### src/rtl/rx_block_sync_ctrl.sv
// 64B/66B receive block-sync controller.
// Slips the gearbox until sync headers are legal, then monitors error rate.
module rx_block_sync_ctrl #(
  parameter int P_SH_WINDOW    = 64,
  parameter int P_SH_INVLD_MAX = 16,
  parameter int P_SLIP_WAIT    = 32
) (
  input  logic        i_rx_clk,
  input  logic        i_rx_rst,
  input  logic [1:0]  i_rx_header,
  input  logic        i_rx_header_valid,
  output logic        o_rx_slipbit,
  output logic        o_block_lock,
  output logic [15:0] o_slip_cnt,
  output logic [15:0] o_lock_loss_cnt
);

  localparam int W_WIN  = $clog2(P_SH_WINDOW) + 1;
  localparam int W_ERR  = $clog2(P_SH_INVLD_MAX) + 1;
  localparam int W_WAIT = $clog2(P_SLIP_WAIT) + 1;

  typedef enum logic [1:0] {
    S_UNLOCK,
    S_WAIT,
    S_LOCK
  } state_t;

  state_t            r_state;
  logic [W_WIN-1:0]  r_win;
  logic [W_ERR-1:0]  r_err;
  logic [W_WAIT-1:0] r_wait;
  logic              r_slip;
  logic              r_lock;
  logic [15:0]       r_slip_cnt;
  logic [15:0]       r_loss_cnt;

  logic w_bad;
  logic w_win_last;
  logic w_err_last;
  logic w_wait_last;

  assign w_bad       = i_rx_header[1] ~^ i_rx_header[0];
  assign w_win_last  = (r_win  == W_WIN'(P_SH_WINDOW - 1));
  assign w_err_last  = (r_err  == W_ERR'(P_SH_INVLD_MAX - 1));
  assign w_wait_last = (r_wait == W_WAIT'(P_SLIP_WAIT - 1));

  function automatic logic [15:0] sat_inc(
    input logic [15:0] v
  );
    return (v == 16'hFFFF) ? v : v + 16'd1;
  endfunction

  always_ff @(posedge i_rx_clk) begin
    if (i_rx_rst) begin
      r_state    <= S_UNLOCK;
      r_win      <= '0;
      r_err      <= '0;
      r_wait     <= '0;
      r_slip     <= 1'b0;
      r_lock     <= 1'b0;
      r_slip_cnt <= '0;
      r_loss_cnt <= '0;
    end else begin
      r_slip <= 1'b0;
      if (i_rx_header_valid) begin
        case (r_state)
          S_UNLOCK: begin
            if (w_bad) begin
              r_slip     <= 1'b1;
              r_slip_cnt <= sat_inc(r_slip_cnt);
              r_win      <= '0;
              r_state    <= S_WAIT;
            end else if (w_win_last) begin
              r_lock  <= 1'b1;
              r_win   <= '0;
              r_err   <= '0;
              r_state <= S_LOCK;
            end else begin
              r_win <= r_win + W_WIN'(1);
            end
          end
          S_WAIT: begin
            if (w_wait_last) begin
              r_wait  <= '0;
              r_state <= S_UNLOCK;
            end else begin
              r_wait <= r_wait + W_WAIT'(1);
            end
          end
          S_LOCK: begin
            // threshold hit beats the end-of-window clear
            if (w_bad && w_err_last) begin
              r_lock     <= 1'b0;
              r_slip     <= 1'b1;
              r_slip_cnt <= sat_inc(r_slip_cnt);
              r_loss_cnt <= sat_inc(r_loss_cnt);
              r_win      <= '0;
              r_err      <= '0;
              r_state    <= S_WAIT;
            end else if (w_win_last) begin
              r_win <= '0;
              r_err <= '0;
            end else begin
              r_win <= r_win + W_WIN'(1);
              if (w_bad) begin
                r_err <= r_err + W_ERR'(1);
              end
            end
          end
          default: begin
            r_state <= S_UNLOCK;
          end
        endcase
      end
    end
  end

  assign o_rx_slipbit    = r_slip;
  assign o_block_lock    = r_lock;
  assign o_slip_cnt      = r_slip_cnt;
  assign o_lock_loss_cnt = r_loss_cnt;

endmodule

### config.mk
export PLATFORM = ihp-sg13g2
export DESIGN_NAME = rx_block_sync_ctrl
export DESIGN_NICKNAME = d
export VERILOG_FILES = /design/src/rtl/rx_block_sync_ctrl.sv
export SDC_FILE = /design/constraint.sdc
export NUM_CORES = 1
export LEC_CHECK = 0
export ABC_CLOCK_PERIOD_IN_PS = 1300
export BUFFER_PORTS_ARGS = -buffer_cell sg13g2_buf_2
export CORE_MARGIN = 22
export CORE_UTILIZATION = 52
export DETAILED_ROUTE_END_ITERATION = 10
export PLACE_DENSITY = 0.78
export SETUP_SLACK_MARGIN = 0.5
export SLEW_MARGIN = 10
export SYNTH_ARGS = -nofsm -noshare
export SYNTH_HDL_FRONTEND = slang
export SYNTH_SLANG_ARGS = --single-unit
### constraint.sdc
create_clock -name i_rx_clk -period 1.3 [get_ports i_rx_clk]
set_input_delay 0.065 -clock i_rx_clk [delete_from_list [all_inputs] [get_ports i_rx_clk]]
set_output_delay 0.065 -clock i_rx_clk [all_outputs]
set_load 0.01 [all_outputs]
-- Word-level counts from Yosys, hierarchy flattened
Index checks and enable logic that the tools add are counted.
- logic and storage cells: 68
- register bits after elaboration: 54
- bits in latches: 0
- input port bits: 5
- output and inout bits: 34
- memories: 0
- bits in read-only memories: 0
- RAM bits: 0
- bitwise logic cells: 3
- reductions and logical operators: 11
- shift operators: 0
- equal/unequal tests: 14
- multiply operators: 0
- mux-type cells: 27
- $lt $le $gt $ge: 0
- add/sub/neg operators: 5
- divide/modulo/power cells: 0
- operator list (kind ; count):
    two-way mux 16 bit ; 3
    adder 16 x 1 -> 16 bit, second input constant ; 2
    equality test 16 bit, second input constant ; 2
    one-hot mux 16 bit (2 select lines) ; 1
    two-way mux 5 bit ; 5
    two-way mux 7 bit ; 3
    one-hot mux 7 bit (2 select lines) ; 1
    AND reduction 4 bit ; 3
    inequality test 2 bit, second input constant ; 5
    one-hot mux 5 bit (2 select lines) ; 1
    AND reduction 5 bit ; 2
    two-way mux 2 bit ; 4
    adder 7 x 1 -> 7 bit, second input constant ; 1
    equality test 7 x 6 -> 1 bit, second input constant ; 1
    adder 6 x 1 -> 6 bit, second input constant ; 1
    equality test 6 x 5 -> 1 bit, second input constant ; 1
    two-way mux 6 bit ; 1
    one-hot mux 2 bit (3 select lines) ; 1
    adder 5 x 1 -> 5 bit, second input constant ; 1
    equality test 5 x 4 -> 1 bit, second input constant ; 1
    two-way mux 1 bit ; 5
    inequality test 4 bit, second input constant ; 1
    one-hot mux 1 bit (2 select lines) ; 2
    AND reduction 2 bit ; 2
    other kinds (9) ; 10

-- Logic depth before layout (Yosys ltp)
Gate-level depths: netlist of run 1.
- depth after elaboration: 5
- mapped depth: 7
- depth with buffers taken out: 5

-- Worst setup path after synthesis of run 1
OpenSTA, ideal clock, no wires.
- kind: reg2reg
- from: reg r_slip_cnt[5], in the netlist o_slip_cnt[5]
- to: reg r_slip_cnt[3], in the netlist o_slip_cnt[3]
- cell stages (with the launch flop): 8
- path buffers: 2
- data required time: 1176 ps
- library setup time: 124 ps
- clock period less this slack: 1227 ps
- slack: 73 ps
- data arrival time: 1103 ps
- cell sequence: dfrbpq_1 nand4_1 nor4_1 or3_1 buf_2 buf_2 xnor2_1 nor2_1
- longest elaborated chain between the ends: 4
- elaborated cells on any way between the ends: 5
- those cells by class: 1 x eq/ne; 4 x mux
- RTL lines (item ; line ; source):
    from (decl) ; 34 ; logic [15:0] r_slip_cnt;
    from (signal assigned) ; 70 ; r_slip_cnt <= sat_inc(r_slip_cnt);
    from (signal assigned) ; 95 ; r_slip_cnt <= sat_inc(r_slip_cnt);
    equality test 16 bit * ; 50 ; return (v == 16'hFFFF) ? v : v + 16'd1;
    two-way mux 16 bit * ; n/a ;
    two-way mux 16 bit, on equally long branches ; n/a ;
    one-hot mux 16 bit (2 select lines) * ; n/a ;
Mark *: on every way between the ends. The rest lies on a longest branch, timed or not. The select of a mux whose other input is x is not followed.
A chain may end at the register's enable or synchronous reset.

-- Worst setup path after layout of run 1
- from: reg r_err[1]
- to: reg r_loss_cnt[8], in the netlist o_lock_loss_cnt[8]
- longest elaborated chain between the ends: 3
- RTL lines (item ; line ; source):
    from (decl) ; 30 ; logic [W_ERR-1:0] r_err;
    from (signal assigned) ; 106 ; r_err <= r_err + W_ERR'(1);
    equality test 5 x 4 -> 1 bit ; 44 ; assign w_err_last = (r_err == W_ERR'(P_SH_INVLD_MAX - 1));
    logical AND 1 bit ; 92 ; if (w_bad && w_err_last) begin
    AND reduction 4 bit (no source line) ; n/a ;
    to (signal assigned) ; 96 ; r_loss_cnt <= sat_inc(r_loss_cnt);
    to (decl) ; 35 ; logic [15:0] r_loss_cnt;
No other way between the ends.

==> summary.md, run 1 <==
| Metric | Value |
|---|---|
| CP Max Fanout | `4` |
| Highest metal used | `Metal4` |
| Setup CP Type | `flip-flop to flip-flop` |
| Initial antenna violation count | `0` |
| Area grow syn2layout | `46.4%` |
| Status | `finished, final reports clean` |
| CP max stage delay | `0.23 ns` |
| Post-synth design cell area | `5120 um2` |
| CTS tree | `built` |
| Top FF cell, synth | `dfrbpq_1` |
| Core box area | `9720 um2` |
| Port bufs | `38` |
| Wire length on Metal2 | `6.43 mm` |
| Max-fanout violation count | `0` |
| Clk pwr share | `21.4%` |
| Nets | `534` |
| Sw frac | `14.9%` |
| Vias | `2945` |
| Final hold vios | `0` |
| Antenna cells | `0` |
| DR WL Metal4 | `661 um` |
| Hold Path Depth | `4` |
| CP max-delay cell | `nor4_2` |
| Clock Tree Root | `buf_4` |
| Seq cells post-synth | `54` |
| FILL cells | `368` |
| Largest net degree at the start of global routing | `9` |
| Worst skew pair latency | `0.24 ns` |
| Synth Warn # | `1` |
| Drt wl/cell | `21.3 um` |
| Critical Path RT | `1.41 ns` |
| IO Pins | `39` |
| Maximum clock frequency | `0.836 GHz` |
| Hold WC Path Type | `primary input to flip-flop` |
| Num CTS Buffers | `9` |
| Starting Density | `52.7%` |
| 1st-pass router iterations | `4` |
| Max Cap Viol | `0` |
| Critical Path AT | `1.31 ns` |
| R2R setup slack | `0.10 ns` |
| Post-synth cell types | `28` |
| P per Cell Area | `412 nW/um2` |
| RR Startpoint | `r_err[1]` |
| Initial DRC count | `206` |
| Most frequent cells in the layout | `buf_1 (93), buf_2 (64), tiehi (54)` |
| Critical Path Start Type | `flip-flop` |
| Routability Congestion | `0.471` |
| Slew Limit Fails | `0` |
| Share of cells above drive strength 1 | `33.7%` |
| Unrepaired setup endpoints after global routing | `yes` |
| CP bufs+invs | `1` |
| Final cycle utilization of the critical path | `92.0%` |
| Clock-pin slew on the worst setup and hold paths | `0.05 ns` |
| Critical Path, Cell by Cell | `and4_1, buf_2, nand2_2, nor4_2, nand3_1, mux2_1` |
| Min cycle time layout | `1.20 ns` |
| Seq/Total Area, Yosys | `51.6%` |
| TAP cells | `0` |
| CTS H-tree lvls | `3` |
| Power share of the sequential group | `73.6%` |
| Post-synth top area share | `51.6%` |
| Worst reg2reg endpoint | `o_lock_loss_cnt[8]` |
| Min-delay src | `i_rx_header_valid` |
| Worst slew pin tran | `0.224 ns` |
| Global Route Usage Sum | `6.96%` |
| DRC viols | `0` |
| Post-DR vias/cell | `5.51` |
| First-pass GRT wire length | `16.3 mm` |
| Clock tree buffer depth | `2` |
| CTS sink cnt | `54` |
| Max VDD drop | `3.13 mV` |
| GR Overflow Total | `0` |
| Setup_tns | `0 ns` |
| Dpl cells | `419` |
| Routed wl Metal3 | `4.27 mm` |
| Row cnt | `26` |
| Crit end category | `flip-flop` |
| Worst Hold End | `r_state[1]` |
| Max-slew headroom | `91.1%` |
| Vias in the first global route | `2675` |
| Skew final | `0.00873 ns` |
| Die footprint | `20500 um2` |
| Avg Inst Size Synth | `16.5 um2` |
| Worst R2R Path Depth | `6` |
| Chip Height | `143 um` |
| Switching power | `0.000462 W` |
| Final Setup Violations | `0` |
| Final wirelength | `11.4 mm` |
| Most area-consuming cells after synthesis | `dfrbpq_1 (52%), a21oi_1 (4.8%), nor3_1 (4.6%)` |
| Final non-filler cell total | `534` |
| Cell family with most CP delay | `simple AND/OR/NAND/NOR gates` |
| Leakage | `195 nW` |
| Most common cell after layout, fill and taps aside | `buf_1` |
| Post-route ant nets | `0` |
| Die width | `143 um` |
| Cell-internal power | `0.00263 W` |
| Post-Syn Instances | `310` |
| Comb power frac | `5.0%` |
| Largest area contributor in the netlist | `dfrbpq_1` |
| Detail Placement HPWL | `6.93 mm` |
routing by layer:
metal | global-route usage, % | vias to the layer above
Metal3 | 9.32 | 112
Metal2 | 19.7 | 1299
Metal1 | - | 1534
Metal4 | 0.211 | 0
Metal5 | 0 | -
worst max path at each step:
stage | startpoint | end | slack [ns] | cells after the start
after floorplan | r_state[0] | o_lock_loss_cnt[8] | 0.20 | 5
after global placement | r_err[1] | o_lock_loss_cnt[13] | 0.11 | 5
after detailed placement | r_err[1] | o_lock_loss_cnt[13] | 0.09 | 5
after CTS | o_slip_cnt[0] | o_slip_cnt[6] | 0.15 | 6
after global routing | o_lock_loss_cnt[0] | o_lock_loss_cnt[7] | 0.04 | 5
final | r_err[1] | o_lock_loss_cnt[8] | 0.10 | 6
sequential cells by signal, summed over array words and instances, names as in the netlist:
register	cells
o_block_lock	1
o_lock_loss_cnt	16
o_rx_slipbit	1
o_slip_cnt	16
r_err	5
r_state	2
r_wait	6
r_win	7
cell usage after synthesis (all sizes together) (8+ instances only):
library cell / count
and2: 8
nor2: 30
or3: 11
a21oi: 27
nand3: 16
inv: 12
nand2: 21
buf: 9
o21ai: 23
nor2b: 10
nand4: 10
dfrbpq: 54
nor3: 26
xnor2: 9
worst reg2reg max path: cells and delay by family (launching register included):
kind          cells  stage delay (ns)
buf+inv           1             0.10
flops             1             0.20
mux               1             0.15
simple gates      4             0.63
final cells by class:
| class | count | area [um2] | area share [%] |
|---|---|---|---|
| Clock inverter | 2 | 10.9 | 0.145 |
| Timing Repair Buffer | 164 | 1490 | 19.8 |
| Tie cell | 54 | 392 | 5.23 |
| Clock buffer | 14 | 167 | 2.23 |
| Multi-Input combinational cell | 234 | 2670 | 35.6 |
| Inverter | 12 | 72.6 | 0.968 |
| Sequential cell | 54 | 2700 | 36.1 |
power groups by stage:
stage / registers, W / logic, W / clock network [W]
6_report: 0.00227 / 0.000155 / 0.000663
5_1_grt: 0.00227 / 0.000168 / 0.000758
4_1_cts: 0.00227 / 0.000118 / 0.000684
3_5_place_dp: 0.00231 / 0.0000946 / 0
3_3_place_gp: 0.00231 / 0.0000928 / 0
2_1_floorplan: 0.00231 / 0.0000649 / 0
per-stage QoR:
stage | util (%) | total power [W] | area [um2] | setup WS, ns | hold WS [ns]
2_1_floorplan | - | 0.00237 | 5670 | 0.200 | 0.232
3_3_place_gp | 62.7 | 0.00240 | 6090 | 0.113 | 0.247
3_5_place_dp | 62.7 | 0.00240 | 6090 | 0.0918 | 0.249
4_1_cts | 71.2 | 0.00307 | 6920 | 0.150 | -0.000926
5_1_grt | 77.1 | 0.00320 | 7500 | 0.0377 | 0.0970
6_report | 77.1 | 0.00309 | 7500 | 0.104 | 0.124
logic make-up after synthesis:
family	Yosys count	synth area share, %
simple gates	159	29.2
compound gates	53	9.71
flops	54	51.6
buf+inv	21	2.62
other cells	1	0.142
xor+xnor	15	4.25
mux	7	2.48
timing repair:
action                                 in CTS  in global routing
setup buffers                              50                 48
setup endpoints to repair                  53                 57
pin swaps                                  51                 39
gates resized for setup                    53                 46
endpoints found under the hold margin       1                  1
Note: power is estimated with default switching activity, not from simulation.
==> run 2: changes to the inputs <==
--- a/config.mk
+++ b/config.mk
@@ -7,7 +7,7 @@
 export LEC_CHECK = 0
 export ABC_CLOCK_PERIOD_IN_PS = 1300
 export BUFFER_PORTS_ARGS = -buffer_cell sg13g2_buf_2
-export CORE_MARGIN = 22
+export CORE_MARGIN = 25
 export CORE_UTILIZATION = 52
 export DETAILED_ROUTE_END_ITERATION = 10
 export PLACE_DENSITY = 0.78
==> run 2 against run 1 <==
Effect of this change:
- maximum frequency is 2.5% higher
- count of clock-buffer cells in the layout down 1
- total power hardly changed
- worst hold slack worse by 0.011 ns
- sequential power about the same
- sequential share of layout area increased by 0.83 points
- register-to-register slack gained 0.03 ns
- global-route usage shrank 0.11 points
- combinational power is 3% lower
- core utilization up 2.0 points
- first-iteration DRC count decreased by 16%
- via count is 0.44% higher
- largest power group unchanged
- highest routed layer is now Metal5
==> summary.md, run 2 (synthesis results as in run 1) <==
| Metric | Value |
|---|---|
| Comb power frac | `4.9% (was 5.0%)` |
| Maximum clock frequency | `0.857 GHz (was 0.836 GHz)` |
| Starting Density | `55.1% (was 52.7%)` |
| Hold WC Path Type | `primary input to flip-flop (unchanged)` |
| Port bufs | `38 (unchanged)` |
| Crit end category | `flip-flop (unchanged)` |
| Nets | `528 (was 534)` |
| Sw frac | `15.2% (was 14.9%)` |
| Post-DR vias/cell | `5.61 (was 5.51)` |
| Cell-internal power | `0.00262 W (was 0.00263 W)` |
| TAP cells | `0 (unchanged)` |
| Initial DRC count | `173 (was 206)` |
| Die footprint | `22300 um2 (was 20500 um2)` |
| Most common cell after layout, fill and taps aside | `buf_1 (unchanged)` |
| Clock tree buffer depth | `2 (unchanged)` |
| CTS sink cnt | `54 (unchanged)` |
| Worst slew pin tran | `0.232 ns (was 0.224 ns)` |
| DR WL Metal4 | `554 um (was 661 um)` |
| Clock-pin slew on the worst setup and hold paths | `0.05 ns (about the same)` |
| CTS H-tree lvls | `3 (unchanged)` |
| Final cycle utilization of the critical path | `89.8% (was 92.0%)` |
| Max VDD drop | `5.53 mV (was 3.13 mV)` |
| Wire length on Metal2 | `6.53 mm (was 6.43 mm)` |
| Antenna cells | `0 (unchanged)` |
| Slew Limit Fails | `0 (unchanged)` |
| Vias in the first global route | `2823 (was 2675)` |
| Placed instance area | `6070 um2 (was 6090 um2)` |
| Max-fanout violation count | `0 (unchanged)` |
| Unrepaired setup endpoints after global routing | `yes (unchanged)` |
| P per Cell Area | `420 nW/um2 (was 412 nW/um2)` |
| Hold_ws | `0.114 ns (was 0.124 ns)` |
| CTS tree | `built (unchanged)` |
| Critical Path Start Type | `flip-flop (unchanged)` |
| Routed wl Metal3 | `4.51 mm (was 4.27 mm)` |
| Vias | `2958 (was 2945)` |
| Routability Congestion | `0.522 (was 0.471)` |
| Min cycle time layout | `1.17 ns (was 1.20 ns)` |
| Switching power | `0.000469 W (was 0.000462 W)` |
| FILL cells | `354 (was 368)` |
| Final Setup Violations | `0 (unchanged)` |
| Global Route Usage Sum | `6.85% (was 6.96%)` |
| Setup CP Type | `flip-flop to flip-flop (unchanged)` |
| Status | `finished, final reports clean (unchanged)` |
| Area grow syn2layout | `43.7% (was 46.4%)` |
| Largest net degree at the start of global routing | `9 (unchanged)` |
| GR Overflow Total | `0 (unchanged)` |
| Die width | `149 um (was 143 um)` |
| Clk pwr share | `21.6% (was 21.4%)` |
| Initial antenna violation count | `0 (unchanged)` |
| First-pass GRT wire length | `17.5 mm (was 16.3 mm)` |
| Chip Height | `149 um (was 143 um)` |
| Critical Path RT | `1.42 ns (was 1.41 ns)` |
| 1st-pass router iterations | `4 (unchanged)` |
| Skew final | `0.00716 ns (was 0.00873 ns)` |
| Core box area | `9300 um2 (was 9720 um2)` |
| CP Max Fanout | `8 (was 4)` |
| Critical Path AT | `1.29 ns (was 1.31 ns)` |
| Num CTS Buffers | `9 (unchanged)` |
| Post-route ant nets | `0 (unchanged)` |
| Most frequent cells in the layout | `buf_1 (92), buf_2 (59), tiehi (54) (was buf_1 (93), buf_2 (64), tiehi (54))` |
| Highest metal used | `Metal5 (was Metal4)` |
| Final wirelength | `11.6 mm (was 11.4 mm)` |
| DRC viols | `0 (unchanged)` |
| Share of cells above drive strength 1 | `31.9% (was 33.7%)` |
| Clock Tree Root | `buf_4 (unchanged)` |
| Final Instance Area | `7360 um2 (was 7500 um2)` |
| IO Pins | `39 (unchanged)` |
| Power share of the sequential group | `73.6% (about the same)` |
| Row cnt | `25 (was 26)` |
| Drt wl/cell | `22.1 um (was 21.3 um)` |
| Max Cap Viol | `0 (unchanged)` |
| Max-slew headroom | `90.8% (was 91.1%)` |
| Detail Placement HPWL | `7.40 mm (was 6.93 mm)` |
| Worst skew pair latency | `0.24 ns (about the same)` |
| Final worst setup slack | `0.133 ns (was 0.104 ns)` |
| Final hold vios | `0 (unchanged)` |
| Leakage | `173 nW (was 195 nW)` |
| Pre-CTS WS | `-0.0157 ns (was 0.0918 ns)` |
run 2: changes by cell type in the layout (fill, tap and decap cells not counted), sizes merged:
| cell | change |
|---|---|
| buf | -6 |
| dlygate4sd3 | -1 |
run 2: stage by stage:
stage / TNS, ns / power (W) / util [%] / instances
final: 0 / 0.00309 / 79.2 / 527
after CTS: 0 / 0.00307 / 75.0 / 496
after detailed placement: -0.0157 / 0.00240 / 65.3 / 416
after floorplan: 0 / 0.00237 / - / 363
after global placement: 0 / 0.00240 / 65.3 / 416
after global routing: 0 / 0.00318 / 79.2 / 527
run 2: worst max-delay path, stage by stage (launching register included):
cell	delay, ns
dfrbpq_2	0.20
and4_2	0.22
a21oi_2	0.08
or3_1	0.21
buf_8	0.11
nor3_2	0.08
mux2_1	0.18
run 2: path summary, 6_finish.rpt:
kind              startpoint                  to  slack (ns)  cells past startpoint
hold reg to reg     r_win[6]            r_win[6]        0.28                      1
setup reg to reg    r_err[0]       o_slip_cnt[6]        0.13                      6
setup / recovery    r_err[0]       o_slip_cnt[6]        0.13                      6
hold / removal      i_rx_rst  o_lock_loss_cnt[8]        0.11                      3
run 2: what timing repair did:
item | 4_1_cts | 5_1_grt
pin swaps | 41 | 40
endpoints found under the setup margin | 53 | 55
hold buffers | 0 | 0
setup buffers | 65 | 31
endpoints found under the hold margin | 0 | 0
gates resized for setup | 53 | 32
run 2: final cells by class:
type | instances | area (um2) | area share (%)
tie | 54 | 392 | 5.32
clock inverter | 2 | 10.9 | 0.148
sequential | 54 | 2720 | 36.9
clock buffer | 13 | 160 | 2.17
multi-input combinational | 234 | 2610 | 35.4
inverter | 12 | 72.6 | 0.986
timing repair buffer | 158 | 1410 | 19.1
run 2: power groups by stage:
| stage | combinational (W) | sequential [W] | clock (W) |
|---|---|---|---|
| floorplan | 0.0000649 | 0.00231 | 0 |
| global placement | 0.0000927 | 0.00231 | 0 |
| detailed placement | 0.0000940 | 0.00231 | 0 |
| CTS | 0.000124 | 0.00227 | 0.000670 |
| global route | 0.000167 | 0.00227 | 0.000747 |
| finish | 0.000151 | 0.00227 | 0.000666 |
run 2: per-layer routing:
layer	up-vias	GRT usage [%]
Metal5	-	0
Metal4	5	0.0418
Metal3	118	9.61
Metal2	1319	18.9
Metal1	1516	-
==> run 3: changes to the inputs <==
--- a/config.mk
+++ b/config.mk
@@ -5,12 +5,12 @@
 export SDC_FILE = /design/constraint.sdc
 export NUM_CORES = 1
 export LEC_CHECK = 0
-export ABC_CLOCK_PERIOD_IN_PS = 1300
+export ABC_CLOCK_PERIOD_IN_PS = 1500
 export BUFFER_PORTS_ARGS = -buffer_cell sg13g2_buf_2
 export CORE_MARGIN = 25
-export CORE_UTILIZATION = 52
+export CORE_UTILIZATION = 62
 export DETAILED_ROUTE_END_ITERATION = 10
-export PLACE_DENSITY = 0.78
+export PLACE_DENSITY = 0.87
 export SETUP_SLACK_MARGIN = 0.5
 export SLEW_MARGIN = 10
 export SYNTH_ARGS = -nofsm -noshare
==> constraint.sdc (replaced) <==
create_clock -name i_rx_clk -period 1.5 [get_ports i_rx_clk]
set_input_delay 0.075 -clock i_rx_clk [delete_from_list [all_inputs] [get_ports i_rx_clk]]
set_output_delay 0.075 -clock i_rx_clk [all_outputs]
set_load 0.01 [all_outputs]
==> run 3 against run 2 <==
Effect of this change:
- sequential share of layout area rose by 1.2 points
- critical path type unchanged
- wire length rose by 12%
- largest cell class unchanged
- critical path depth rose by 2
- final cell count fell by 3.6%
- via count rose by 6.6%
==> summary.md, run 3 (synthesis results as in run 1) <==
| Metric | Value |
|---|---|
| Status | `finished, final reports clean (unchanged)` |
| Detail Placement HPWL | `6.97 mm (was 7.40 mm)` |
| Most frequent cells in the layout | `buf_1 (79), buf_2 (59), tiehi (54) (was buf_1 (92), buf_2 (59), tiehi (54))` |
| Setup_tns | `0 ns (unchanged)` |
| Setup CP Type | `flip-flop to flip-flop (unchanged)` |
| Sw frac | `16.0% (was 15.2%)` |
| Antenna cells | `0 (unchanged)` |
| Worst skew pair latency | `0.25 ns (was 0.24 ns)` |
| Global Route Usage Sum | `7.64% (was 6.85%)` |
| Core box area | `7850 um2 (was 9300 um2)` |
| Hold_ws | `0.0366 ns (was 0.114 ns)` |
| Drt wl/cell | `25.7 um (was 22.1 um)` |
| Clock Tree Root | `buf_4 (unchanged)` |
| Critical Path Start Type | `flip-flop (unchanged)` |
| Routability Congestion | `0.507 (was 0.522)` |
| Slew Limit Fails | `0 (unchanged)` |
| CTS tree | `built (unchanged)` |
| Most common cell after layout, fill and taps aside | `buf_1 (unchanged)` |
| First-pass GRT wire length | `17.1 mm (was 17.5 mm)` |
| Share of cells above drive strength 1 | `30.3% (was 31.9%)` |
| Critical Path AT | `1.36 ns (was 1.29 ns)` |
| Worst slew pin tran | `0.404 ns (was 0.232 ns)` |
| Final hold vios | `0 (unchanged)` |
| DR WL Metal4 | `1.40 mm (was 554 um)` |
| Hold WC Path Type | `primary input to flip-flop (unchanged)` |
| Initial antenna violation count | `0 (unchanged)` |
| P per Cell Area | `379 nW/um2 (was 420 nW/um2)` |
| Max VDD drop | `4.00 mV (was 5.53 mV)` |
| IO Pins | `39 (unchanged)` |
| Port bufs | `38 (unchanged)` |
| Clk pwr share | `22.3% (was 21.6%)` |
| Critical Path RT | `1.63 ns (was 1.42 ns)` |
| Routed wl Metal3 | `4.82 mm (was 4.51 mm)` |
| Switching power | `0.000430 W (was 0.000469 W)` |
| Max-slew headroom | `83.9% (was 90.8%)` |
| CTS sink cnt | `54 (unchanged)` |
| Max Cap Viol | `0 (unchanged)` |
| Nets | `508 (was 528)` |
| Power share of the sequential group | `73.1% (was 73.6%)` |
| Clock-pin slew on the worst setup and hold paths | `0.06 ns (was 0.05 ns)` |
| CTS H-tree lvls | `3 (unchanged)` |
| Largest net degree at the start of global routing | `9 (unchanged)` |
| Num CTS Buffers | `9 (unchanged)` |
| Final Setup Violations | `0 (unchanged)` |
| Wire length on Metal2 | `6.80 mm (was 6.53 mm)` |
| Vias in the first global route | `2695 (was 2823)` |
| Skew final | `0.0158 ns (was 0.00716 ns)` |
| 1st-pass router iterations | `5 (was 4)` |
| Initial DRC count | `312 (was 173)` |
| Unrepaired setup endpoints after global routing | `yes (unchanged)` |
| Final wirelength | `13.1 mm (was 11.6 mm)` |
| Max-fanout violation count | `0 (unchanged)` |
| Maximum clock frequency | `0.811 GHz (was 0.857 GHz)` |
| Die footprint | `19900 um2 (was 22300 um2)` |
| Leakage | `99.1 nW (was 173 nW)` |
| GR Overflow Total | `0 (unchanged)` |
| Starting Density | `65.3% (was 55.1%)` |
| DRC viols | `0 (unchanged)` |
| Post-route ant nets | `0 (unchanged)` |
| CP Max Fanout | `3 (was 8)` |
| TAP cells | `0 (unchanged)` |
| Vias | `3153 (was 2958)` |
| Cell-internal power | `0.00226 W (was 0.00262 W)` |
| Min cycle time layout | `1.23 ns (was 1.17 ns)` |
| Final cycle utilization of the critical path | `82.2% (was 89.8%)` |
| Clock tree buffer depth | `2 (unchanged)` |
| Chip Height | `141 um (was 149 um)` |
| Crit end category | `flip-flop (unchanged)` |
| Row cnt | `23 (was 25)` |
| Die width | `141 um (was 149 um)` |
| Comb power frac | `4.6% (was 4.9%)` |
| Area grow syn2layout | `38.6% (was 43.7%)` |
| Post-DR vias/cell | `6.21 (was 5.61)` |
| CTS hold repair buffers | `0 (unchanged)` |
==> run 3: cell count changes in the layout (fill, tap and decap cells not counted), moves of 2 or more <==
| cell | previous run | this run |
|---|---|---|
| nor3_2 | 16 | 14 |
| buf_8 | 8 | 1 |
| dfrbpq_1 | 15 | 20 |
| nor3_1 | 10 | 12 |
| a21oi_1 | 20 | 17 |
| a21oi_2 | 7 | 10 |
| buf_1 | 92 | 79 |
| dfrbpq_2 | 39 | 34 |
==> run 3: power by group through the flow <==
stage	clock network (W)	registers (W)	logic, W
6_report	0.000601	0.00197	0.000123
5_1_grt	0.000664	0.00197	0.000134
4_1_cts	0.000597	0.00197	0.000102
3_5_place_dp	0	0.00200	0.0000818
3_3_place_gp	0	0.00200	0.0000790
2_1_floorplan	0	0.00200	0.0000553
==> run 3: metrics by stage <==
step / setup slack (ns) / utilization [%] / std cells / cell area [um2] / power (W)
after floorplan: 0.400 / - / 363 / 5650 / 0.00205
after global placement: 0.175 / 76.5 / 409 / 6000 / 0.00208
after detailed placement: 0.128 / 76.5 / 409 / 6000 / 0.00208
after CTS: 0.366 / 86.0 / 478 / 6740 / 0.00267
after global routing: 0.179 / 90.5 / 508 / 7100 / 0.00276
final: 0.268 / 90.5 / 508 / 7100 / 0.00269
==> run 3: repair_timing <==
item	in CTS	in global routing
endpoints found under the setup margin	46	50
resized for setup	40	31
setup buffers	53	30
pin swaps	36	35
endpoints found under the hold margin	0	0
gates cloned	0	0
==> run 3: area by class of cell <==
| type | count | area (um2) |
|---|---|---|
| timing repair buffer | 138 | 1150 |
| tie | 54 | 392 |
| clock buffer | 14 | 167 |
| clock inverter | 2 | 10.9 |
| fill | 222 | 748 |
| sequential | 54 | 2710 |
| multi-input combinational | 234 | 2590 |
| inverter | 12 | 72.6 |
==> run 3: path summary, 6_finish.rpt <==
path,from,endpoint,slack (ns),depth (start not counted)
hold / removal,i_rx_rst,o_lock_loss_cnt[5],0.04,2
setup / recovery,r_win[1],r_err[1],0.27,8
hold reg to reg,r_win[6],r_win[6],0.29,1
setup reg to reg,r_win[1],r_err[1],0.27,8
==> run 3: critical path, cell delays in order, from the launching register on <==
cell and delay, ns:
dfrbpq_2 0.21, nand4_1 0.16, buf_1 0.10, buf_2 0.08
o21ai_1 0.18, buf_2 0.16, nor3_1 0.04, o21ai_1 0.11
o21ai_1 0.08
==> run 3: per-layer routing <==
layer   share of wire (%)  vias up  GRT usage [%]
Metal1                  -     1484              -
Metal2                 52     1415           21.6
Metal3                 37      249           10.3
Metal4                 11        5              0
Metal5               0.34        -              0
